--- src/rtl/rf_access_arbiter.sv ---
// rf_access_arbiter: round-robin sharing of one register-file port by two masters.
// Optional read timeout is enabled by defining RF_ARB_TIMEOUT_EN.
module rf_access_arbiter #(
   parameter int DATA_WIDTH  = 8,
   parameter int ADDR        = 4,
   parameter int TIMEOUT_CYC = 16
) (
   input  logic                    CLK,
   input  logic                    RST,
   input  logic [1:0]              req,
   input  logic [1:0]              req_wr,
   input  logic [2*ADDR-1:0]       req_addr,
   input  logic [2*DATA_WIDTH-1:0] req_wdata,
   output logic [1:0]              ack,
   output logic [DATA_WIDTH-1:0]   rsp_data,
   output logic [1:0]              rsp_valid,
   output logic                    rsp_err,
   output logic [ADDR-1:0]         Address,
   output logic                    WrEn,
   output logic                    RdEn,
   output logic [DATA_WIDTH-1:0]   WrData,
   input  logic [DATA_WIDTH-1:0]   RdData,
   input  logic                    RdData_Valid
);

   typedef enum logic [1:0] {IDLE, ISSUE, WAIT_RD} state_t;

   state_t                state, state_nxt;
   logic                  gnt, gnt_nxt;
   logic                  last, last_nxt;
   logic                  win;
   logic [1:0]            ack_nxt, rv_nxt;
   logic [ADDR-1:0]       addr_nxt;
   logic [DATA_WIDTH-1:0] wdata_nxt, rdata_nxt;
   logic                  wren_nxt, rden_nxt;

`ifdef RF_ARB_TIMEOUT_EN
   localparam int CW = $clog2(TIMEOUT_CYC + 1);
   logic [CW-1:0] cnt, cnt_nxt;
   logic          err_nxt;

   always_ff @(posedge CLK) begin
      if (RST) begin
         cnt     <= '0;
         rsp_err <= 1'b0;
      end else begin
         cnt     <= cnt_nxt;
         rsp_err <= err_nxt;
      end
   end
`else
   assign rsp_err = 1'b0;
`endif

   always_ff @(posedge CLK) begin
      if (RST) begin
         state     <= IDLE;
         gnt       <= 1'b0;
         last      <= 1'b1;
         ack       <= '0;
         rsp_valid <= '0;
         rsp_data  <= '0;
         Address   <= '0;
         WrData    <= '0;
         WrEn      <= 1'b0;
         RdEn      <= 1'b0;
      end else begin
         state     <= state_nxt;
         gnt       <= gnt_nxt;
         last      <= last_nxt;
         ack       <= ack_nxt;
         rsp_valid <= rv_nxt;
         rsp_data  <= rdata_nxt;
         Address   <= addr_nxt;
         WrData    <= wdata_nxt;
         WrEn      <= wren_nxt;
         RdEn      <= rden_nxt;
      end
   end

   always_comb begin
      state_nxt = state;
      gnt_nxt   = gnt;
      last_nxt  = last;
      win       = 1'b0;
      ack_nxt   = '0;
      rv_nxt    = '0;
      addr_nxt  = '0;
      wdata_nxt = '0;
      wren_nxt  = 1'b0;
      rden_nxt  = 1'b0;
      rdata_nxt = rsp_data;
`ifdef RF_ARB_TIMEOUT_EN
      cnt_nxt   = cnt;
      err_nxt   = 1'b0;
`endif
      unique case (state)
         IDLE: begin
            if (|req) begin
               // tie goes to whoever was not acked last
               win       = (req == 2'b11) ? ~last : req[1];
               gnt_nxt   = win;
               addr_nxt  = win ? req_addr[2*ADDR-1:ADDR]
                               : req_addr[ADDR-1:0];
               wdata_nxt = win ? req_wdata[2*DATA_WIDTH-1:DATA_WIDTH]
                               : req_wdata[DATA_WIDTH-1:0];
               wren_nxt  = req_wr[win];
               rden_nxt  = ~req_wr[win];
               if (req_wr[win]) begin
                  ack_nxt[win] = 1'b1;
                  last_nxt     = win;
               end
               state_nxt = ISSUE;
            end
         end
         ISSUE: begin
            state_nxt = WrEn ? IDLE : WAIT_RD;
`ifdef RF_ARB_TIMEOUT_EN
            cnt_nxt   = '0;
`endif
         end
         WAIT_RD: begin
            if (RdData_Valid) begin
               rdata_nxt    = RdData;
               rv_nxt[gnt]  = 1'b1;
               ack_nxt[gnt] = 1'b1;
               last_nxt     = gnt;
               state_nxt    = IDLE;
            end
`ifdef RF_ARB_TIMEOUT_EN
            else if (cnt == CW'(TIMEOUT_CYC)) begin
               rdata_nxt    = '0;
               rv_nxt[gnt]  = 1'b1;
               ack_nxt[gnt] = 1'b1;
               err_nxt      = 1'b1;
               last_nxt     = gnt;
               state_nxt    = IDLE;
            end else begin
               cnt_nxt = cnt + 1'b1;
            end
`endif
         end
         default: state_nxt = IDLE;
      endcase
   end

endmodule

--- config.mk ---
export PLATFORM = asap7
export DESIGN_NAME = rf_access_arbiter
export DESIGN_NICKNAME = d
export VERILOG_FILES = /design/src/rtl/rf_access_arbiter.sv
export SDC_FILE = /design/constraint.sdc
export NUM_CORES = 1
export LEC_CHECK = 0
export ABC_AREA = 1
export ABC_CLOCK_PERIOD_IN_PS = 180
export BUFFER_PORTS_ARGS = -buffer_cell BUFx2_ASAP7_75t_R
export CAP_MARGIN = 20
export CORE_MARGIN = 1.5
export CORE_UTILIZATION = 48
export CORNER = BC
export CTS_CLUSTER_SIZE = 10
export DETAILED_ROUTE_END_ITERATION = 10
export HOLD_SLACK_MARGIN = 8.0
export PLACE_DENSITY = 0.91
export SYNTH_ARGS = -nofsm -noshare
export SYNTH_HDL_FRONTEND = slang
export SYNTH_SLANG_ARGS = --single-unit
--- constraint.sdc ---
# times in ps, capacitances in fF
create_clock -name CLK -period 180 [get_ports CLK]
set_input_delay 36 -clock CLK [delete_from_list [all_inputs] [get_ports CLK]]
set_output_delay 36 -clock CLK [all_outputs]
set_load 2 [all_outputs]
==> metrics.csv, run 1 <==
metric;value;unit
clkLatencyLatePin;36;ps
hp-start;RST;
cts_setup_buffers;0;
startpoint_type;register;
crit_path_end_kind;register;
fp-row-count;23;
power_leakage;15.71;nW
rsz0062_at_grt;false;
gp_congestion;0.4727;
final-seq-area;8.748;um2
first_iter_violations;25;
postCtsHoldBufs;0;
path_cells;INVx2, NOR2x1, NAND2x2, OA21x2, OA21x2;
num_vias;1377;
r2r-end;rsp_data[3]$_SDFFE_PP0P_;
r2r_start;state[0]$_SDFFE_PP0P_;
swShare;0.2621;
critPathArrivalTime;173;ps
seq_area_frac_synth;0.4525;
p_int;0.4373;mW
nFillCells;226;
period_minus_slack;144.1;ps
ys_warn_count;1;
wire_per_inst;1.371;um
synth_cells;159;
fp.dieW;9.346;um
status;finished, final reports clean;
wl;373;um
io_buffers;64;
grt_max_degree;16;
postLayoutCoreUtil;0.6514;
fmaxAchievable;6.942;GHz
drv_slew;0;
cts_buffers;5;
required;209;ps
worst_hold_slack;10.96;ps
synthToLayoutAreaGrowth;32.20;%
n_antenna_cell;0;
hold_viol;0;
hpwlAfterDp;320.4;um
firstDrtPassIters;2;
drc_errors;0;
synth-seq-cells;30;
die-height;9.346;um
ys_types;22;
clkSinkCount;30;
grt_pass1_vias;1428;
min_path_type;primary input to register;
synth_top_area_cell;DFFHQNx1;
multi_input_area;8.179;um2
worstSetupPathType;register to register;
power_frac_comb;0.218;
io_pins;66;
dpl-instance-area;24.77;um2
tightestPinTransition;71.58;ps
root_buffer;BUFx2;
final_area;25.56;um2
drive_above_1_share;0.5398;
place_inst;264;
htreeDepth;2;
hold_depth;2;
fin_skew;2.382;ps
setup_viol;0;
min_period_over_period;0.8003;
cts_tree;done;
cts_resized;0;
cp_slowest_stage_delay;49;ps
relSlewSlack;0.7763;
ir_drop;6277;uV
nNetsFinal;264;
syn-num-nets;198;
syn_area;19.33;um2
p_clk_frac;0.305;
vias_per_cell;5.063;
grt-ovfl-total;0;
clk_pin_slew;20;ps
synth_top_area_share;0.4525;
groute.usage.overall;0.05502;
worst_path_most_repeated_cell;OA21x2;
grt_pass1_wl;612;um
initial_core_util;0.4927;
dieArea;87.35;um2
fin_cells;272;
crit_path_max_fanout;8;
hold_end;gnt$_SDFFE_PP0P_;
power_frac_seq;0.477;
clk_path_buf_depth;2;
power.density;23190;nW/um2
maxCapViolCount;0;
setup-tns-final;0;ps
critPathSlowestCell;DFFHQNx1;
coreArea;39.23;um2
antenna_left;0;
synth_area_leaders;DFFHQNx1 45%, AND2x2 11%, OA21x2 9.0%, INVx1 7.7%, AO21x1 5.9%;
r2r_cells;5;
r2r_slack;36;ps
syn_area_per_cell;0.1216;um2
p_switching;0.1554;mW
## power by group through the flow
stage / clock network [mW] / registers, mW / logic [mW]
after floorplan: 0 / 0.292 / 0.0956
after global placement: 0 / 0.293 / 0.129
after detailed placement: 0 / 0.293 / 0.130
after CTS: 0.184 / 0.283 / 0.130
after global routing: 0.194 / 0.284 / 0.136
final: 0.181 / 0.283 / 0.129
## placed cells by master (no fill, tap or decap)
| cell type | count |
|---|---|
| AO21x1 | 13 |
| NOR2x1 | 7 |
| OR2x2 | 1 |
| NAND2x2 | 1 |
| BUFx3 | 2 |
| DFFHQNx1 | 30 |
| INVx3 | 1 |
| BUFx12 | 1 |
| OAI21x1 | 3 |
| NOR2x2 | 1 |
| INVx2 | 1 |
| INVx1 | 34 |
| AND3x1 | 4 |
| BUFx4f | 1 |
| OA21x2 | 17 |
| TIELOx1 | 1 |
| NAND2x1 | 6 |
| AND2x2 | 25 |
| BUFx2 | 70 |
| AOI21x1 | 5 |
| AND2x4 | 1 |
| AOI211x1 | 1 |
## registers in the layout, summed over array words and instances (netlist names)
register   flops
gnt            1
rsp_valid      2
WrEn           1
state          2
rsp_data       8
RdEn           1
Address        4
last           1
WrData         8
ack            2
## cell type report
type	instances	area share
tap	46	0.05248
clock buffer	8	0.03080
inverter	36	0.06332
tie	1	0.001711
multi-input combinational	85	0.3200
sequential	30	0.3423
timing repair buffer	66	0.1894
## how the worst max path moves through the flow
stage	from	endpoint	cells after the start
3_5_place_dp	req[0]	WrData[3]$_SDFF_PP0_	6
4_1_cts	state[0]$_SDFFE_PP0P_	rsp_data[7]$_SDFFE_PP0P_	5
2_1_floorplan	state[0]$_SDFFE_PP0P_	WrEn$_SDFF_PP0_	5
3_3_place_gp	req[0]	WrData[3]$_SDFF_PP0_	6
5_1_grt	last$_SDFFE_PP1P_	last$_SDFFE_PP1P_	5
6_report	state[0]$_SDFFE_PP0P_	rsp_data[3]$_SDFFE_PP0P_	5
## logic make-up after synthesis
kind of cell           Yosys count  share of synthesized area
flip-flops                      30                     0.4525
buffers and inverters           43                     0.1222
AND/OR/NAND/NOR                 46                     0.2172
other                            1                   0.002262
AO/OA/AOI/OAI                   39                     0.2059
## metal layers
| metal | routed length [um] | track usage | vias to the layer above |
|---|---|---|---|
| M7 | 0 | 0 | - |
| M6 | 0 | 0 | 0 |
| M5 | 49 | 0.04251 | 0 |
| M4 | 30 | 0.02422 | 61 |
| M3 | 168 | 0.1073 | 81 |
| M2 | 124 | 0.09753 | 628 |
| M1 | - | - | 607 |
## cell usage after synthesis
library cell and instances:
NAND2x1 6, BUFx4f 1, BUFx6f 2, INVx3 1
DFFHQNx1 30, AOI211x1 1, AO21x1 13, AOI21x1 5
NAND2x2 1, AND3x1 4, INVx1 34, NOR2x2 1
OA21x2 17, TIELOx1 1, INVx2 1, OR2x2 1
BUFx3 3, AND2x4 1, OAI21x1 3, AND2x2 25
BUFx2 1, NOR2x1 7
## worst max-delay path, delay by kind of cell (launching register included)
family                 cells  cell delay, ps
AOI/OAI and AO/OA          2              35
buffers and inverters      1              14
and+or+nand+nor            2              38
DFF                        1              49
## per-stage QoR
step	setup WS (ps)	power, mW
6_report	35.94	0.5927
5_1_grt	30.01	0.6133
4_1_cts	35.95	0.5972
3_5_place_dp	24.63	0.4231
3_3_place_gp	25.67	0.4217
2_1_floorplan	40.30	0.3878
Note: power is estimated with default switching activity, not from simulation.
==> run 2, diff against run 1 <==
- ABC_AREA: 1 -> 0
- ABC_CLOCK_PERIOD_IN_PS: 180 -> 140
- PLACE_DENSITY: 0.91 -> 0.92
- clock period: 180 -> 140 ps (I/O delays scaled with it)
==> run 2 against run 1 <==
  * The run now ends with negative setup slack unresolved
  * Global-route usage grew 0.74 points
  * Flip-flop and latch count is the same
  * Clock skew grew 1.5 ps
  * Non-clock buffer count grew 16
  * Combinational power grew 53%
  * Register-to-register slack lost 51 ps
  * Setup slack lost 51 ps
  * Sequential share of layout area shrank 2.3 points
  * Cell count grew 4.0%
  * Critical path type unchanged
  * Largest cell class is now multi-input combinational cells
==> metrics.csv, run 2 <==
metric;value;unit;change
status;complete, but fails checks;;
violations;negative setup slack;;
ir_drop;9164;uV;+46%
required;167;ps;-42 ps
wire_per_inst;1.481;um;+8.0%
syn_area_per_cell;0.1215;um2;about the same
ys_top_cells_by_count;33 x INVx1, 30 x DFFHQNx1, 28 x AND2x2, 13 x AO21x1, 13 x OA211x2;;
cts_tree;done;;
vias_per_cell;5.371;;+6.1%
grt_pass1_vias;1526;;+6.9%
clkLatencyLatePin;37;ps;about the same
drv_slew;0;;unchanged
firstDrtPassIters;3;;+1
ys_warn_count;1;;unchanged
crit_path_max_fanout;5;;-3
fin_ws;-14.98;ps;-50.92 ps
grt-ovfl-total;0;;unchanged
crit_path_end_kind;register;;
gp_congestion;0.4821;;+2.0%
clk_pin_slew;22;ps;about the same
seq_area_frac_synth;0.4706;;+0.01810
antenna_left;0;;unchanged
power_frac_comb;0.249;;+0.031
nFillCells;199;;-12%
dieArea;85.06;um2;-2.6%
syn_area;18.59;um2;-3.8%
fmaxAchievable;6.453;GHz;-7.0%
num_vias;1520;;+10%
worst_path_most_repeated_cell;OA211x2;;
synth_flop_cell;DFFHQNx1;;
cts_buffers;5;;unchanged
synth_compound_area_frac;0.1906;;-0.01529
grt_pass1_wl;678;um;+11%
syn-num-nets;192;;-3.0%
power.density;28790;nW/um2;+24%
fin_skew;3.871;ps;+1.489 ps
swShare;0.2559;;-0.006236
cp_slowest_stage_delay;52;ps;+3 ps
n_antenna_cell;0;;unchanged
initial_core_util;0.5040;;+0.01122
synth_xor_xnor_area_share;0;;unchanged
synth.most_common_cell;INVx1;;
maxCapViolCount;0;;unchanged
nNetsFinal;277;;+4.9%
synth_top_area_cell;DFFHQNx1;;
min_period_over_period;1.107;;+0.3066
die-height;9.223;um;-1.3%
power_frac_seq;0.458;;-0.019
hpwlAfterDp;335.8;um;+4.8%
wl;419;um;+12%
clk_path_buf_depth;2;;unchanged
fp-row-count;22;;-4.3%
grt_max_degree;14;;-2
top_regs;WrData (8), rsp_data (8), Address (4);;
hold_viol;0;;unchanged
synth-seq-cells;30;;unchanged
drive_above_1_share;0.6192;;+0.07942
coreArea;36.89;um2;-6.0%
synth_cells;153;;-3.8%
p_int;0.5881;mW;+34%
synth_area_leaders;DFFHQNx1 47%, AND2x2 13%, OA211x2 8.2%, INVx1 7.8%, AO21x1 6.1%;;
total_power;0.7903;mW;+33%
drc_errors;0;;unchanged
root_buffer;BUFx2;;
layout_common_cells;76 x BUFx2, 32 x INVx1, 28 x DFFHQNx1;;
synth-adder-area-share;0;;unchanged
power_leakage;18.55;nW;+18%
fp.dieW;9.223;um;-1.3%
setup_viol;23;;+23
p_clk_frac;0.293;;-0.012
worstSetupPathType;register to register;;
synth_top_area_share;0.4706;;+0.01810
htreeDepth;2;;unchanged
relSlewSlack;0.8681;;+0.09180
final_common_cell;BUFx2;;
synth-simple-area-share;0.2267;;+0.009472
async_flop_share;0;;unchanged
path_cells;INVx4, OR3x1, OA211x2, OA211x2, AOI21x1;;
startpoint_type;register;;
period_minus_slack;155.0;ps;+10.92 ps
postLayoutCoreUtil;0.7443;;+0.09284
tightestPinTransition;42.21;ps;-29.38 ps
io_pins;66;;unchanged
synthToLayoutAreaGrowth;47.68;%;
critPathSlowestCell;DFFHQNx2;;
synth_comb_area_leader;simple AND/OR/NAND/NOR gates;;
groute.usage.overall;0.06238;;+0.007362
p_switching;0.2022;mW;+30%
ys_types;18;;-18%
min_path_type;primary input to register;;
clkSinkCount;30;;unchanged
first_iter_violations;7;;-72%
critPathArrivalTime;182;ps;+9 ps
io_buffers;64;;unchanged
rsz0062_at_grt;true;;
==> run 2: cell count changes after synthesis, moves of 4 or more <==
| cell | before | now |
|---|---|---|
| OA21x2 | 17 | 3 |
| OA211x2 | 0 | 13 |
| OR2x2 | 1 | 8 |
| OR3x1 | 0 | 6 |
| NAND2x1 | 6 | 1 |
| NOR2x1 | 7 | 2 |
| BUFx2 | 1 | 5 |
==> run 2: cell families after synthesis <==
logic type	count (synthesis)
AOI/OAI and AO/OA	34
other	1
and+or+nand+nor	48
buffers and inverters	40
DFF	30
==> run 2: layout make-up <==
type                       instances  area (um2)  area share
timing repair buffer              82       6.211      0.2262
tap                               44       1.283     0.04673
clock buffer                       8      0.7873     0.02868
inverter                          34       1.545     0.05629
multi-input combinational         84       8.806      0.3208
sequential                        30       8.777      0.3197
tie                                1     0.04374    0.001593
==> run 2: power groups by stage <==
stage / logic (mW) / clock network [mW] / registers [mW]
2_1_floorplan: 0.113 / 0 / 0.376
4_1_cts: 0.194 / 0.231 / 0.362
6_report: 0.197 / 0.231 / 0.362
3_3_place_gp: 0.173 / 0 / 0.375
5_1_grt: 0.206 / 0.242 / 0.363
3_5_place_dp: 0.174 / 0 / 0.375
==> run 2: repair_timing <==
action,in CTS,in global routing
hold endpoints to repair,3,5
resized for setup,14,2
gates cloned,2,0
pin swaps,15,2
setup endpoints to repair,23,27
hold buffers,1,5
setup buffers,1,0
==> run 2: path summary, 6_finish.rpt <==
check / slack, ps / from / cells after the start / end
max: -15 / state[1]$_SDFFE_PP0P_ / 5 / last$_SDFFE_PP1P_
min: 10 / RdData[2] / 2 / rsp_data[2]$_SDFFE_PP0P_
max reg2reg: -15 / state[1]$_SDFFE_PP0P_ / 5 / last$_SDFFE_PP1P_
min reg2reg: 52 / WrEn$_SDFF_PP0_ / 3 / state[1]$_SDFFE_PP0P_
==> run 2: critical path: cells and delay by family, from the launching register on <==
family                 cells  cell delay (ps)
AOI/OAI and AO/OA          3               65
buffers and inverters      1                9
DFF                        1               52
and+or+nand+nor            1               19
==> run 2: layer usage <==
layer | track usage | wire length (um) | share of wire | up-vias
M1 | - | - | - | 645
M2 | 0.1119 | 152 | 0.36 | 728
M3 | 0.1191 | 179 | 0.43 | 99
M4 | 0.03259 | 38 | 0.091 | 48
M5 | 0.04454 | 48 | 0.11 | 0
M6 | 0 | 0 | 0 | 0
M7 | 0 | 0 | 0 | -
==> run 2: through the flow <==
stage | instance area (um2) | instances | hold WS (ps) | TNS [ps] | setup WS (ps)
5_1_grt | 27.45 | 283 | 8.098 | -201.2 | -17.27
6_report | 27.45 | 283 | 9.781 | -134.4 | -14.98
2_1_floorplan | 18.79 | 153 | 24.02 | -68.92 | -29.97
3_5_place_dp | 25.14 | 266 | 40.08 | -138.1 | -17.22
3_3_place_gp | 25.14 | 266 | 40.43 | -103.3 | -14.50
4_1_cts | 27.02 | 278 | 9.246 | -110.9 | -14.56
==> run 3, diff against run 2 <==
- ABC_CLOCK_PERIOD_IN_PS: 140 -> 132
- CORE_UTILIZATION: 48 -> 43
- PLACE_DENSITY: 0.92 -> 0.88
- clock period: 140 -> 132 ps (I/O delays scaled with it)
==> run 3 against run 2 <==
  * The run still ends with negative setup slack unresolved
  * Utilization down 2.0 points
  * Setup slack worse by 4.5 ps
  * Sequential share of layout area decreased by 2.1 points
  * Non-clock buffer count grew 10
  * Critical path type unchanged
  * Clock skew is 1.5 ps lower
==> metrics.csv, run 3 (synthesis results as in run 2) <==
metric;value;unit;change
grtUsagem2;0.1030;;-0.008919
drive_above_1_share;0.6520;;+0.03275
synthToLayoutAreaGrowth;58.19;%;
power_leakage;20.54;nW;+11%
worstSetupPathType;register to register;;
period_minus_slack;151.5;ps;-3.463 ps
clkLatencyLatePin;36;ps;about the same
tightestPinTransition;28.28;ps;-13.93 ps
nNetsFinal;288;;+4.0%
setup-tns-final;-288.2;ps;-153.8 ps
hp-start;RdData_Valid;;
grt_pass1_vias;1576;;+3.3%
wl;451;um;+7.6%
r2r_cells;4;;-1
fp.dieW;9.575;um;+3.8%
drc_errors;0;;unchanged
coreArea;40.58;um2;+10%
io_pins;66;;unchanged
hold_end;state[1]$_SDFFE_PP0P_;;
final_common_cell;BUFx2;;
fin_skew;2.378;ps;-1.492 ps
rsz0062_at_grt;true;;
htreeDepth;2;;unchanged
power.density;28830;nW/um2;+0.16%
gr-usage-m4;0.02509;;-0.007502
relSlewSlack;0.9116;;+0.04353
crit_path_end_kind;register;;
crit_path_max_fanout;4;;-1
violations;negative setup slack;;
cts_buffers;5;;unchanged
fp-row-count;23;;+4.5%
grt_max_degree;14;;unchanged
n_antenna_cell;0;;unchanged
nFillCells;199;;unchanged
required;161;ps;-6 ps
critPathSlowestCell;DFFHQNx2;;
grt_pass1_wl;703;um;+3.7%
top_regs;WrData (8), rsp_data (8), Address (4);;
critPathBufInv;0;;-1
ir_drop;9225;uV;+0.66%
cts_tree;done;;
io_buffers;64;;unchanged
r2r_slack;-20;ps;-5 ps
wire_per_inst;1.524;um;+2.9%
antenna_left;0;;unchanged
r2r-end;last$_SDFFE_PP1P_;;
clkSinkCount;30;;unchanged
groute.usage.overall;0.06326;;+0.0008817
hold_depth;3;;+1
clk_path_buf_depth;2;;unchanged
first_iter_violations;19;;+12
min_path_type;primary input to register;;
worst_path_most_repeated_cell;OA211x2;;
setup_viol;29;;+26%
firstDrtPassIters;4;;+1
cp_top_family;compound AO/OA/AOI/OAI gates;;
vias_per_cell;5.226;;-2.7%
min_period_over_period;1.148;;+0.04086
path_cells;OR3x1, OA211x2, OA211x2, AOI21x1;;
hold_viol;0;;unchanged
num_vias;1547;;+1.8%
top_usage_layer;M3;;
die-height;9.575;um;+3.8%
initial_core_util;0.4582;;-0.04582
maxCapViolCount;0;;unchanged
layout_common_cells;78 x BUFx2, 32 x INVx1, 27 x DFFHQNx1;;
gp_congestion;0.4769;;-1.1%
dieArea;91.68;um2;+7.8%
drv_slew;0;;unchanged
clk_pin_slew;20;ps;about the same
critPathArrivalTime;181;ps;about the same
r2r_start;state[1]$_SDFFE_PP0P_;;
status;complete, but fails checks;;
root_buffer;BUFx2;;
postLayoutCoreUtil;0.7248;;-0.01951
startpoint_type;register;;
cp_slowest_stage_delay;53;ps;about the same
hpwlAfterDp;337.3;um;+0.45%
fmaxAchievable;6.600;GHz;+2.3%
fin_ws;-19.51;ps;-4.537 ps
m3_usage;0.1368;;+0.01773
grt-ovfl-total;0;;unchanged
==> run 3: changes by cell type in the layout (fill, tap and decap cells not counted), sizes merged <==
| cell | previous run | this run |
|---|---|---|
| OA21 | 3 | 4 |
| BUF | 90 | 100 |
==> run 3: final cells by class <==
| cell class | count | area [um2] | area share |
|---|---|---|---|
| clock buffer | 8 | 0.7144 | 0.02429 |
| inverter | 34 | 1.560 | 0.05305 |
| multi-input combinational | 85 | 9.652 | 0.3282 |
| sequential | 30 | 8.792 | 0.2990 |
| tap | 46 | 1.341 | 0.04561 |
| tie | 1 | 0.04374 | 0.001487 |
| timing repair buffer | 92 | 7.305 | 0.2484 |
==> run 3: repair_timing <==
| action | CTS | global route |
|---|---|---|
| resized for setup | 18 | 3 |
| setup endpoints to repair | 28 | 29 |
| endpoints found under the hold margin | 9 | 0 |
| hold buffers | 9 | 0 |
| setup buffers | 4 | 1 |
| pin swaps | 13 | 16 |
| gates cloned | 3 | 0 |
==> run 3: worst max path at each step <==
stage,from,end,slack [ps],cells after the start
2_1_floorplan,state[1]$_SDFFE_PP0P_,last$_SDFFE_PP1P_,-38,6
3_3_place_gp,state[1]$_SDFFE_PP0P_,last$_SDFFE_PP1P_,-23,5
3_5_place_dp,state[1]$_SDFFE_PP0P_,last$_SDFFE_PP1P_,-24,5
4_1_cts,state[1]$_SDFFE_PP0P_,last$_SDFFE_PP1P_,-19,5
5_1_grt,state[1]$_SDFFE_PP0P_,ack[1]$_SDFF_PP0_,-22,6
6_report,state[1]$_SDFFE_PP0P_,last$_SDFFE_PP1P_,-20,4
==> run 3: worst register-to-register path: stages, from the launching register on <==
cell and delay (ps):
DFFHQNx2 53, OR3x1 26, OA211x2 26, OA211x2 29
AOI21x1 10
==> run 3: metal layers <==
layer / wire length, um / vias up
M1: - / 669
M2: 143 / 739
M3: 223 / 86
M4: 32 / 53
M5: 52 / 0
M6: 0 / 0
M7: 0 / -
==> run 3: per-stage QoR <==
step | power (mW) | hold WS (ps) | std cells | instance area (um2) | setup WS (ps)
2_1_floorplan | 0.5357 | 22.42 | 153 | 19.83 | -37.97
3_3_place_gp | 0.6023 | 48.81 | 272 | 26.54 | -22.69
3_5_place_dp | 0.6042 | 48.92 | 272 | 26.54 | -24.34
4_1_cts | 0.8480 | 12.24 | 296 | 29.29 | -19.03
5_1_grt | 0.8713 | 12.53 | 296 | 29.41 | -22.15
6_report | 0.8479 | 13.31 | 296 | 29.41 | -19.51
==> run 3: report_power, final <==
group	switching [mW]	internal, mW	total (mW)
combinational	0.0970	0.142	0.239
clock	0.119	0.105	0.224
sequential	0.0104	0.375	0.385
